==> src/rtl/flag_unit_pipe.sv <==
// Two-stage flag unit: stage 1 captures partial ORs and flag sources of the ALU result,
// stage 2 reduces them to Z, updates NZCV and resolves B.cond / CBZ / CBNZ.
module flag_unit_pipe #(
   parameter int WIDTH = 64,
   parameter int GROUP = 4
) (
   input  logic             clk,
   input  logic             reset,
   input  logic             valid_in,
   input  logic [WIDTH-1:0] result,
   input  logic             carry_in,
   input  logic             overflow_in,
   input  logic             set_flags,
   input  logic [1:0]       br_kind,
   input  logic [3:0]       cond,
   output logic [3:0]       flags,
   output logic             zero_out,
   output logic             take_branch,
   output logic             valid_out
);

   localparam int NP   = WIDTH / GROUP;
   localparam int NG   = (NP + GROUP - 1) / GROUP;
   localparam int NPAD = NG * GROUP;

   function automatic int num_levels(input int n);
      int cnt;
      int l;
      cnt = n;
      l   = 0;
      while (cnt > 1) begin
         cnt = (cnt + GROUP - 1) / GROUP;
         l++;
      end
      return l;
   endfunction

   localparam int LEVELS = num_levels(NP);

   function automatic logic cond_holds(input logic [3:0] c, input logic [3:0] f);
      logic n, z, cy, v;
      logic res;
      {n, z, cy, v} = f;
      case (c)
         4'b0000: res = z;
         4'b0001: res = ~z;
         4'b0010: res = cy;
         4'b0011: res = ~cy;
         4'b0100: res = n;
         4'b0101: res = ~n;
         4'b0110: res = v;
         4'b0111: res = ~v;
         4'b1000: res = cy & ~z;
         4'b1001: res = ~cy | z;
         4'b1010: res = (n == v);
         4'b1011: res = (n != v);
         4'b1100: res = ~z & (n == v);
         4'b1101: res = z | (n != v);
         default: res = 1'b1;
      endcase
      return res;
   endfunction

   logic          s1_valid;
   logic [NP-1:0] s1_part;
   logic          s1_n, s1_c, s1_v, s1_set;
   logic [1:0]    s1_br;
   logic [3:0]    s1_cond;

   logic [NP-1:0] part;
   logic          z_new;

   always_comb begin
      part = '0;
      for (int k = 0; k < NP; k++) begin
         part[k] = |result[k*GROUP +: GROUP];
      end
   end

   // Zero detect as a tree: each level ORs GROUP-wide slices, padding bits stay 0.
   always_comb begin
      logic [NPAD-1:0] cur;
      logic [NPAD-1:0] nxt;
      cur          = '0;
      cur[NP-1:0]  = s1_part;
      for (int l = 0; l < LEVELS; l++) begin
         nxt = '0;
         for (int j = 0; j < NG; j++) begin
            nxt[j] = |cur[j*GROUP +: GROUP];
         end
         cur = nxt;
      end
      z_new = ~cur[0];
   end

   always_ff @(posedge clk or posedge reset) begin
      if (reset) begin
         s1_valid <= 1'b0;
         s1_part  <= '0;
         s1_n     <= 1'b0;
         s1_c     <= 1'b0;
         s1_v     <= 1'b0;
         s1_set   <= 1'b0;
         s1_br    <= 2'b00;
         s1_cond  <= 4'b0000;
      end else begin
         s1_valid <= valid_in;
         s1_part  <= part;
         s1_n     <= result[WIDTH-1];
         s1_c     <= carry_in;
         s1_v     <= overflow_in;
         s1_set   <= set_flags & valid_in;
         s1_br    <= valid_in ? br_kind : 2'b00;
         s1_cond  <= cond;
      end
   end

   // B.cond reads flags before this edge's write; the previous instruction has already landed.
   always_ff @(posedge clk or posedge reset) begin
      if (reset) begin
         flags       <= 4'b0000;
         zero_out    <= 1'b0;
         take_branch <= 1'b0;
         valid_out   <= 1'b0;
      end else begin
         valid_out <= s1_valid;
         zero_out  <= z_new;
         if (s1_set) begin
            flags <= {s1_n, z_new, s1_c, s1_v};
         end
         case (s1_br)
            2'b01:   take_branch <= cond_holds(s1_cond, flags);
            2'b10:   take_branch <= z_new;
            2'b11:   take_branch <= ~z_new;
            default: take_branch <= 1'b0;
         endcase
      end
   end

endmodule

==> config.mk <==
export PLATFORM = asap7
export DESIGN_NAME = flag_unit_pipe
export DESIGN_NICKNAME = d
export VERILOG_FILES = /design/src/rtl/flag_unit_pipe.sv
export SDC_FILE = /design/constraint.sdc
export NUM_CORES = 1
export LEC_CHECK = 0
export BUFFER_PORTS_ARGS = -buffer_cell BUFx2_ASAP7_75t_R
export CORE_UTILIZATION = 40
export CORNER = WC
export CTS_CLUSTER_DIAMETER = 50
export DETAILED_ROUTE_END_ITERATION = 6
export PLACE_DENSITY_LB_ADDON = 0.08
export REMOVE_ABC_BUFFERS = 1
export SYNTH_ARGS = -nofsm -noshare
export SYNTH_HDL_FRONTEND = slang
export SYNTH_SLANG_ARGS = --single-unit
==> constraint.sdc <==
# times in ps, capacitances in fF
create_clock -name clk -period 1130 [get_ports clk]
set_clock_uncertainty 20 [all_clocks]
set_input_delay 56.5 -clock clk [delete_from_list [all_inputs] [get_ports clk]]
set_output_delay 56.5 -clock clk [all_outputs]
set_load 10 [all_outputs]
* Yosys cells after proc, flatten, opt, wreduce, memory -nomap -nowiden
Index checks and enable logic that the tools add are counted.
Word-level totals: input bits 76, word-level logic and storage cells 61, register bits after elaboration 34, output and inout port bits 7
Operators by class: eq/ne operators 18, bitwise operators 10, reductions and logical operators 18, muxes and demuxes 3
Operator list (count):
- $reduce_or 4->1 | 16
- $eq 4x4->1 const B | 6
- $eq 4x3->1 const B | 4
- $reduce_or 16->1 | 1
- $pmux 1 s14 | 1
- $eq 4x2->1 const B | 2
- $not 1->1 | 5
- $eq 2x2->1 const B | 2
- $eq 4x1->1 const B | 1
- $logic_not 4->1 | 1
- $and 1x1->1 | 3
- $pmux 1 s3 | 1
- $eq 2x1->1 const B | 1
- $mux 2 | 1
- $or 1x1->1 | 2
- $eq 1x1->1 | 1
- $ne 1x1->1 | 1

* Longest topological paths before layout
Gate-level depths: netlist of the first run.
word-level depth 4, depth in mapped cells 6, depth with buffers taken out 5

* Worst setup path before layout of the first run
OpenSTA, ideal clock, no wires.
path kind register to register, start register flags[0], end register take_branch, buffers on the path 0, period minus slack after synthesis 409.8 ps, library setup time 34.6 ps, arrival time 355.2 ps, required time 1075.4 ps, cell stages (with the launch flop) 6, path slack 720.2 ps, cells stage by stage DFFASRHQNx1 > INVx1 > OA211x2 > OA21x2 > OA21x2 > OA31x2
Between the ends: word-level cells in the longest chain between the ends 4, elaborated cells between the ends (all ways) 7, classes of those cells 2 x eq/ne; 2 x mux; 3 x bitwise
Ends and longest elaborated chain:
- start: declaration | line 16 | output logic [3:0] flags,
- start signal: assignment | line 129 | flags <= {s1_n, z_new, s1_c, s1_v};
- $ne 1x1->1 or $eq 1x1->1 (tied branches)
- $or 1x1->1 or $and 1x1->1 (tied branches) | line 58, 57
- $pmux 1 s14 (*) | line 44 | case (c)
- $pmux 1 s3 (*) | line 131 | case (s1_br)
- end signal: assignment | line 132 | 2'b01: take_branch <= cond_holds(s1_cond, flags);
- end signal: assignment | line 133 | 2'b10: take_branch <= z_new;
- end signal: assignment | line 134 | 2'b11: take_branch <= ~z_new;
- end: declaration | line 18 | output logic take_branch,
Every way passes the cells marked *; elsewhere a longest branch is shown, timed or not. A chain may end at the register's enable or synchronous reset.

* Worst setup path in the final report of the first run
Same ends and word-level chain as after synthesis.

==> results of run 1 <==
-- flip-flops by register name, indices dropped and copies added (netlist names) --
register and cells:
zero_out 1, s1_valid 1, s1_v 1, s1_c 1, s1_br 2, flags 4, s1_set 1, valid_out 1
s1_n 1, s1_cond 4, s1_part 16, take_branch 1
-- how the worst max path moves through the flow --
stage                         start               endpoint  slack (ps)
4_1_cts        flags[0]$_DFFE_PP0P_  take_branch$_DFF_PP0_         733
3_3_place_gp   flags[0]$_DFFE_PP0P_  take_branch$_DFF_PP0_         746
3_5_place_dp   flags[0]$_DFFE_PP0P_  take_branch$_DFF_PP0_         739
2_1_floorplan  flags[0]$_DFFE_PP0P_  take_branch$_DFF_PP0_         720
5_1_grt        flags[0]$_DFFE_PP0P_  take_branch$_DFF_PP0_         726
6_report       flags[0]$_DFFE_PP0P_  take_branch$_DFF_PP0_         732
-- stage by stage --
stage                     instances  cell area [sq um]  utilization [%]  setup WS, ps  hold WS (ps)
after floorplan                 134               20.6                -           720          17.6
after global placement          266               28.0             60.1           746          43.3
after detailed placement        266               28.0             60.1           739          43.4
after CTS                       292               30.2             64.7           733          3.25
after global routing            309               31.4             67.4           726         0.111
final                           309               31.4             67.4           732          7.06
-- cells by family after synthesis --
kind of cell / count (synthesis) / synth area share, %
xor gates and xnor gates: 3 / 2.57
DFF: 34 / 66.9
buffers and inverters: 15 / 3.86
other: 1 / 0.227
and+or+nand+nor: 38 / 19.9
AOI/OAI and AO/OA: 11 / 6.51
-- cell type report --
type / count / area share, %
repair buffers: 118 / 27.4
inverters: 14 / 2.04
well taps: 50 / 4.64
multi-input cells: 52 / 17.8
tie cells: 34 / 4.73
clock buffers: 7 / 2.46
flip-flops and latches: 34 / 41.0
-- layout by cell type (no fill, tap or decap), drive strengths merged --
cell type / n
NAND2: 5
AND5: 2
OR4: 17
BUF: 125
NOR3: 1
INV: 14
OA31: 1
AND2: 4
TIEHI: 34
OA21: 5
XNOR2: 1
DFFASRHQN: 34
AND3: 2
NOR2: 1
OA211: 3
AO21: 2
NAND3: 1
AND4: 3
OR3: 2
XOR2: 2
-- power groups by stage --
stage	Sequential (mW)	Combinational, mW	Clock (mW)
floorplan	0.0253	0.00605	0
global placement	0.0254	0.0103	0
detailed placement	0.0254	0.0105	0
CTS	0.0247	0.0114	0.0179
global route	0.0247	0.0125	0.0188
finish	0.0247	0.0120	0.0176
-- per-layer routing --
layer / routed length [um] / vias up / GRT usage [%] / part of all wire (%)
M7: 0 / - / 0 / 0
M6: 0 / 0 / 0 / 0
M5: 45 / 0 / 4.89 / 11
M4: 56 / 49 / 5.51 / 13
M3: 201 / 120 / 13.3 / 48
M2: 113 / 808 / 9.93 / 27
M1: - / 634 / - / -
==> flow_metrics.tcl, run 1 <==
set metrics [dict create \
    yosysTopAreaCell "DFFASRHQNx1" \
    fin_crit_sh_pct 35.2 \
    final_nets 335 \
    io_pins 83 \
    seq_area_frac_synth_pct 66.9 \
    r2r_slack_ps 732 \
    p_switching_uw 14.6 \
    min_from "result[10]" \
    clk_pin_slew_ps 44 \
    multi_input_area_sq_um 5.58 \
    syn_area_per_cell_sq_um 0.189 \
    critPathLaunchType "flop" \
    vdd_drop_max_v 0.000401 \
    synth.most_common_cell "DFFASRHQNx1" \
    cp_slowest_cell "DFFASRHQNx1" \
    fillers 244 \
    reg2reg_to "take_branch$_DFF_PP0_" \
    cts_resized 0 \
    combPwrFrac_pct 22.2 \
    grt_pass1_wl_um 665 \
    crit_arrival_ps 426 \
    fin_setup_tns_ps 0 \
    crit_type "flop to flop" \
    reg2reg_from "flags[0]$_DFFE_PP0P_" \
    synth_seq_cells 34 \
    synth_top_cells_by_area "DFFASRHQNx1 67%, OR4x1 9.0%, INVx1 3.0%" \
    clkPwrFrac_pct 32.4 \
    crit_family "simple AND/OR/NAND/NOR gates" \
    rows 25 \
    clockRootBuffer "BUFx2" \
    hp-class "input pin to flop" \
    yosysUniqueCellTypes 22 \
    synth_area_sq_um 19.3 \
    cts.path.max_buffers 2 \
    crit_chain "XOR2x2 -> OR4x1 -> NAND3x1 -> AND4x1 -> OA31x2" \
    holdPathStages 2 \
    place.gp.congestion 0.558 \
    register_area_sq_um 12.9 \
    viasPerCell 5.21 \
    post-cts-setup-buffers 0 \
    p_leak_nw 287 \
    drt-wirelength-per-cell_um 1.35 \
    worst_slew_pin_slew_ps 216 \
    grt_pass1_vias 1748 \
    cts_sinks 34 \
    start_util_pct 41.3 \
    grt_max_degree 35 \
    power_frac_seq_pct 45.4 \
    drive_above_1_share_pct 55.2 \
    synthFlopType "DFFASRHQNx1" \
    drtIter0Drc 15 \
    cellInternalPower_uw 39.4 \
    status "finished, final reports clean" \
    worst-path-stages 5 \
    swShare_pct 26.9 \
    r2r_cells 5 \
    diodes 0 \
    die_height_um 8.94 \
    area_growth_pct 63.2 \
    yosys.area.top_type_share_pct 66.9 \
    critPathMaxStageDelay_ps 104 \
    routed_wl_um 416 \
    finalHoldViolCount 0 \
    firstDrtPassIters 2 \
    die_area_sq_um 79.9 \
    h-tree-depth 2 \
    ys_warn_count 1 \
    fp.coreArea_sq_um 46.7 \
    hold_end "s1_part[2]$_DFF_PP0_" \
    powerDensity_nw_per_um2 1730 \
    io_buffers 82 \
    grt_setup_unrepaired "no" \
    cts_tree "built" \
    worstPathMaxFanout 2 \
    vias 1611 \
    endpoint_kind "flop" \
    setup_viol 0 \
    synthCells 102 \
    clk_latency_ps 75 \
    grt.total_usage_pct 6.74 \
    drc_errors 0 \
    cp.buffers_inverters 0 \
    async_reset_ff_share_pct 100 \
    cap_violations 0 \
    totalPowerFinal_uw 54.3 \
    fin_crit_ps 398 \
    synth_common_cells "34 x DFFASRHQNx1, 17 x OR4x1, 13 x INVx1, 5 x NAND2x1, 5 x OA21x2" \
    cts_hold_buf 19 \
    fp.dieW_um 8.94 \
    final-max-slew-violation-count 0 \
    cts_buffers 5 \
    slew_headroom_pct 32.5 \
    hpwl_um 345 \
    max_freq_mhz 2510 \
    drtAntennaViolNets 0 \
    overflow 0 \
    cp.required_ps 1158 \
]
Power figures use the tool's default switching activity.
==> run 2: changes to the inputs <==
==> constraint.sdc (replaced) <==
# times in ps, capacitances in fF
create_clock -name clk -period 390 [get_ports clk]
set_clock_uncertainty 20 [all_clocks]
set_input_delay 19.5 -clock clk [delete_from_list [all_inputs] [get_ports clk]]
set_output_delay 19.5 -clock clk [all_outputs]
set_load 10 [all_outputs]
==> flow_metrics.tcl, run 2 (synthesis gave the netlist of run 1 again) <==
set metrics [dict create \
    grt_max_degree 35 \
    status "finished, final reports clean" \
    drc_errors 0 \
    diodes 0 \
    worst_slew_pin_slew_ps 223 \
    fin_cells 400 \
    crit_type "flop to flop" \
    die_area_sq_um 79.9 \
    finalHoldViolCount 0 \
    placed_cells 267 \
    swShare_pct 28.1 \
    start_util_pct 41.3 \
    cap_violations 0 \
    final_area_sq_um 38.1 \
    final_nets 426 \
    fillers 191 \
    powerDensity_nw_per_um2 4490 \
    grt_pass1_wl_um 848 \
    final_common_cell "BUFx2" \
    final-max-slew-violation-count 0 \
    reg.largest.list "s1_part (16), flags (4), s1_cond (4)" \
    hp-class "input pin to flop" \
    place.gp.congestion 0.560 \
    place_area_sq_um 28.1 \
    routed_wl_um 668 \
    reg2reg_from "flags[3]$_DFFE_PP0P_" \
    overflow 0 \
    p_leak_nw 386 \
    viasPerCell 5.40 \
    grt_setup_unrepaired "yes" \
    area_growth_pct 97.7 \
    vdd_drop_max_v 0.00173 \
    cts_sinks 34 \
    regMostFlops "s1_part" \
    final_cell_mix "213 x BUFx2, 34 x DFFASRHQNx1, 34 x TIEHIx1" \
    cts.path.max_buffers 2 \
    fp.dieW_um 8.94 \
    die_height_um 8.94 \
    firstDrtPassIters 4 \
    totalPowerFinal_uw 171 \
    critPathLaunchType "flop" \
    drtIter0Drc 32 \
    drt-wirelength-per-cell_um 1.67 \
    fin_crit_sh_pct 98.9 \
    clkPwrFrac_pct 30.7 \
    h-tree-depth 2 \
    cts_tree "built" \
    power_frac_seq_pct 41.6 \
    drive_above_1_share_pct 66.9 \
    cp.required_ps 444 \
    min_from "result[45]" \
    clockRootBuffer "BUFx2" \
    grt_pass1_vias 2063 \
    grt.total_usage_pct 8.66 \
    fin_crit_ps 386 \
    setup_viol 0 \
    endpoint_kind "flop" \
    max_freq_mhz 2590 \
    worstPathMaxFanout 2 \
    clk_latency_ps 77 \
    io_pins 83 \
    crit_arrival_ps 440 \
    drtAntennaViolNets 0 \
    critPathLaunch "flags[3]$_DFFE_PP0P_" \
    clk_pin_slew_ps 48 \
    p_switching_uw 48.0 \
    holdWs_ps 14.8 \
    io_buffers 82 \
    vias 2158 \
    fp.coreArea_sq_um 46.7 \
    cts_resized 0 \
    rows 25 \
    fin_setup_tns_ps 0 \
    combPwrFrac_pct 27.6 \
    hpwl_um 349 \
    slew_headroom_pct 30.3 \
    cts_buffers 5 \
    largest_register_ffs 16 \
    cellInternalPower_uw 122 \
]
[run 2: cell type report]
type                    count  area [sq um]  area share, %
repair buffers            209          15.3           40.0
clock buffers               7         0.773           2.03
multi-input cells          52          5.58           14.7
well taps                  50          1.46           3.83
tie cells                  34          1.49           3.91
flip-flops and latches     34          12.9           33.8
inverters                  14         0.642           1.68
[run 2: layer usage]
metal	global-route usage, %	part of all wire [%]	wire (um)	vias up
M1	-	-	-	816
M2	12.7	26	175	1110
M3	19.2	54	363	180
M4	5.82	12	82	50
M5	4.78	6.9	46	2
M6	0	0	0	0
M7	0	0	0	-
[run 2: path summary, 6_finish.rpt]
kind | end | slack, ps | cells past startpoint
max in group asynchronous | s1_v$_DFF_PP0_ | 267 | 4
min | s1_part[11]$_DFF_PP0_ | 15 | 4
min in group asynchronous | s1_part[0]$_DFF_PP0_ | 27 | 4
max | take_branch$_DFF_PP0_ | 4 | 6
min reg2reg | valid_out$_DFF_PP0_ | 49 | 1
max reg2reg | take_branch$_DFF_PP0_ | 4 | 6
[run 2: worst max-delay path: stages, from the launching register on]
cell and delay [ps]:
DFFASRHQNx1 104, XOR2x2 60, BUFx2 28, XOR2x2 40, OA211x2 48, OR3x1 48
OA31x2 38
[run 2: power groups by stage]
stage | combinational [mW] | clock [mW] | sequential (mW)
floorplan | 0.0174 | 0 | 0.0731
global placement | 0.0299 | 0 | 0.0731
detailed placement | 0.0303 | 0 | 0.0732
CTS | 0.0423 | 0.0518 | 0.0712
global route | 0.0489 | 0.0554 | 0.0713
finish | 0.0472 | 0.0525 | 0.0711
[run 2: stage by stage]
stage | setup WS (ps) | utilization, %
after floorplan | -19.8 | -
after global placement | 5.54 | 60.3
after detailed placement | 3.21 | 60.3
after CTS | 2.55 | 77.8
after global routing | -3.37 | 81.6
final | 4.15 | 81.6
[run 2: what timing repair did]
action                                  4_1_cts  5_1_grt
hold buffers                                101       22
setup buffers                                 1        2
endpoints found under the setup margin        1        1
endpoints found under the hold margin        61       11
pin swaps                                     2        6
==> run 3: changes to the inputs <==
--- a/config.mk
+++ b/config.mk
@@ -10,6 +10,7 @@
 export CORNER = WC
 export CTS_CLUSTER_DIAMETER = 50
 export DETAILED_ROUTE_END_ITERATION = 6
+export MAX_ROUTING_LAYER = M5
 export PLACE_DENSITY_LB_ADDON = 0.08
 export REMOVE_ABC_BUFFERS = 1
 export SYNTH_ARGS = -nofsm -noshare
==> constraint.sdc (replaced) <==
# times in ps, capacitances in fF
create_clock -name clk -period 390 [get_ports clk]
set_clock_uncertainty 20 [all_clocks]
set_input_delay 78 -clock clk [delete_from_list [all_inputs] [get_ports clk]]
set_output_delay 78 -clock clk [all_outputs]
set_load 10 [all_outputs]
==> flow_metrics.tcl, run 3 (synthesis gave the netlist of run 1 again) <==
set metrics [dict create \
    worstPathMaxFanout 2 \
    crit_type "flop to flop" \
    io_buffers 82 \
    overflow 0 \
    clkPwrFrac_pct 27.6 \
    status "finished, final reports clean" \
    min_from "cond[1]" \
    holdPathStages 2 \
    largest_register_ffs 16 \
    viasPerCell 5.29 \
    reg2reg_to "take_branch$_DFF_PP0_" \
    max_freq_mhz 2580 \
    reg2reg_from "flags[0]$_DFFE_PP0P_" \
    slew_headroom_pct 31.0 \
    vias 1518 \
    totalPowerFinal_uw 144 \
    die_area_sq_um 79.9 \
    holdWs_ps 5.67 \
    drive_above_1_share_pct 51.1 \
    final_cell_mix "101 x BUFx2, 34 x DFFASRHQNx1, 34 x TIEHIx1" \
    final_common_cell "BUFx2" \
    drc_errors 0 \
    power_frac_seq_pct 49.3 \
    cts_resized 0 \
    area_growth_pct 54.1 \
    grt.total_usage_pct 8.86 \
    fin_crit_sh_pct 99.5 \
    final_core_util_pct 63.6 \
    cts_tree "built" \
    place.gp.congestion 0.642 \
    finalHoldViolCount 0 \
    start_util_pct 41.3 \
    hpwl_um 347 \
    die_height_um 8.94 \
    critPathLaunchType "flop" \
    combPwrFrac_pct 23.1 \
    p_switching_uw 40.8 \
    grt_pass1_vias 1645 \
    drtAntennaViolNets 0 \
    fp.dieW_um 8.94 \
    fin_crit_ps 388 \
    drt-wirelength-per-cell_um 1.43 \
    routed_wl_um 411 \
    crit_arrival_ps 415 \
    rows 25 \
    reg.largest.list "s1_part (16), flags (4), s1_cond (4)" \
    setup_viol 0 \
    worst_slew_pin_slew_ps 221 \
    diodes 0 \
    cap_violations 0 \
    clk_pin_slew_ps 41 \
    powerDensity_nw_per_um2 4860 \
    fin_cells 287 \
    hold_end "s1_cond[1]$_DFF_PP0_" \
    r2r_cells 5 \
    cts_sinks 34 \
    p_leak_nw 261 \
    cp.required_ps 417 \
    cts.path.max_buffers 2 \
    cts_buffers 5 \
    fin_setup_tns_ps 0 \
    r2r_slack_ps 2 \
    firstDrtPassIters 2 \
    clockRootBuffer "BUFx2" \
    cellInternalPower_uw 103 \
    fp.coreArea_sq_um 46.7 \
    grt_pass1_wl_um 661 \
    grt_setup_unrepaired "yes" \
    io_pins 83 \
    h-tree-depth 2 \
    hp-class "input pin to flop" \
    grt_max_degree 35 \
    vdd_drop_max_v 0.00108 \
    final-max-slew-violation-count 0 \
    placed_cells 267 \
    swShare_pct 28.3 \
    endpoint_kind "flop" \
    regMostFlops "s1_part" \
    clk_latency_ps 73 \
    final_nets 314 \
    drtIter0Drc 38 \
]
## run 3: changes by cell type in the layout (fill, tap and decap cells not counted)
cell / previous run / this run
BUFx10: 2 / 0
BUFx8: 0 / 1
BUFx2: 213 / 101
## run 3: critical path, stage by stage, from the launching register on
cell,delay [ps]
DFFASRHQNx1,104
XOR2x2,52
OR4x1,69
NAND3x1,24
AND4x1,53
OA31x2,41
## run 3: power by group through the flow
stage          sequential, mW  clock [mW]  combinational (mW)
2_1_floorplan          0.0731           0              0.0174
3_3_place_gp           0.0731           0              0.0299
3_5_place_dp           0.0733           0              0.0304
4_1_cts                0.0713      0.0409              0.0323
5_1_grt                0.0713      0.0431              0.0348
6_report               0.0711      0.0399              0.0333
## run 3: area by class of cell
type / count / area, sq um
Multi-Input combinational cell: 52 / 5.58
Sequential cell: 34 / 12.9
Inverter: 14 / 0.642
Fill cell: 261 / 17.0
Clock buffer: 6 / 0.539
Tie cell: 34 / 1.49
Timing Repair Buffer: 97 / 7.09
Tap cell: 50 / 1.46
## run 3: layer usage
layer	global-route usage, %	vias to the layer above	wire length (um)
M1	-	592	-
M2	11.9	767	134
M3	13.4	106	196
M4	3.93	53	37
M5	4.40	0	42
M6	-	0	0
M7	-	-	0
## run 3: how the worst max path moves through the flow
stage                         start               endpoint  slack, ps  cells past startpoint
3_5_place_dp   flags[0]$_DFFE_PP0P_  take_branch$_DFF_PP0_          2                      5
2_1_floorplan  flags[0]$_DFFE_PP0P_  take_branch$_DFF_PP0_        -20                      5
3_3_place_gp   flags[0]$_DFFE_PP0P_  take_branch$_DFF_PP0_          5                      5
6_report       flags[0]$_DFFE_PP0P_  take_branch$_DFF_PP0_          2                      5
4_1_cts        flags[0]$_DFFE_PP0P_  take_branch$_DFF_PP0_          3                      6
5_1_grt        flags[0]$_DFFE_PP0P_  take_branch$_DFF_PP0_         -3                      5
## run 3: repair_timing
item | in CTS | in global routing
hold endpoints to repair | 8 | 4
hold buffers | 8 | 4
setup buffers | 1 | 1
pin swaps | 2 | 6
endpoints found under the setup margin | 1 | 2
## run 3: per-stage QoR
stage	area, sq um	worst slack (ps)
3_5_place_dp	28.1	1.50
4_1_cts	29.3	2.61
6_report	29.7	1.86
2_1_floorplan	20.6	-19.8
3_3_place_gp	28.1	5.38
5_1_grt	29.7	-2.61
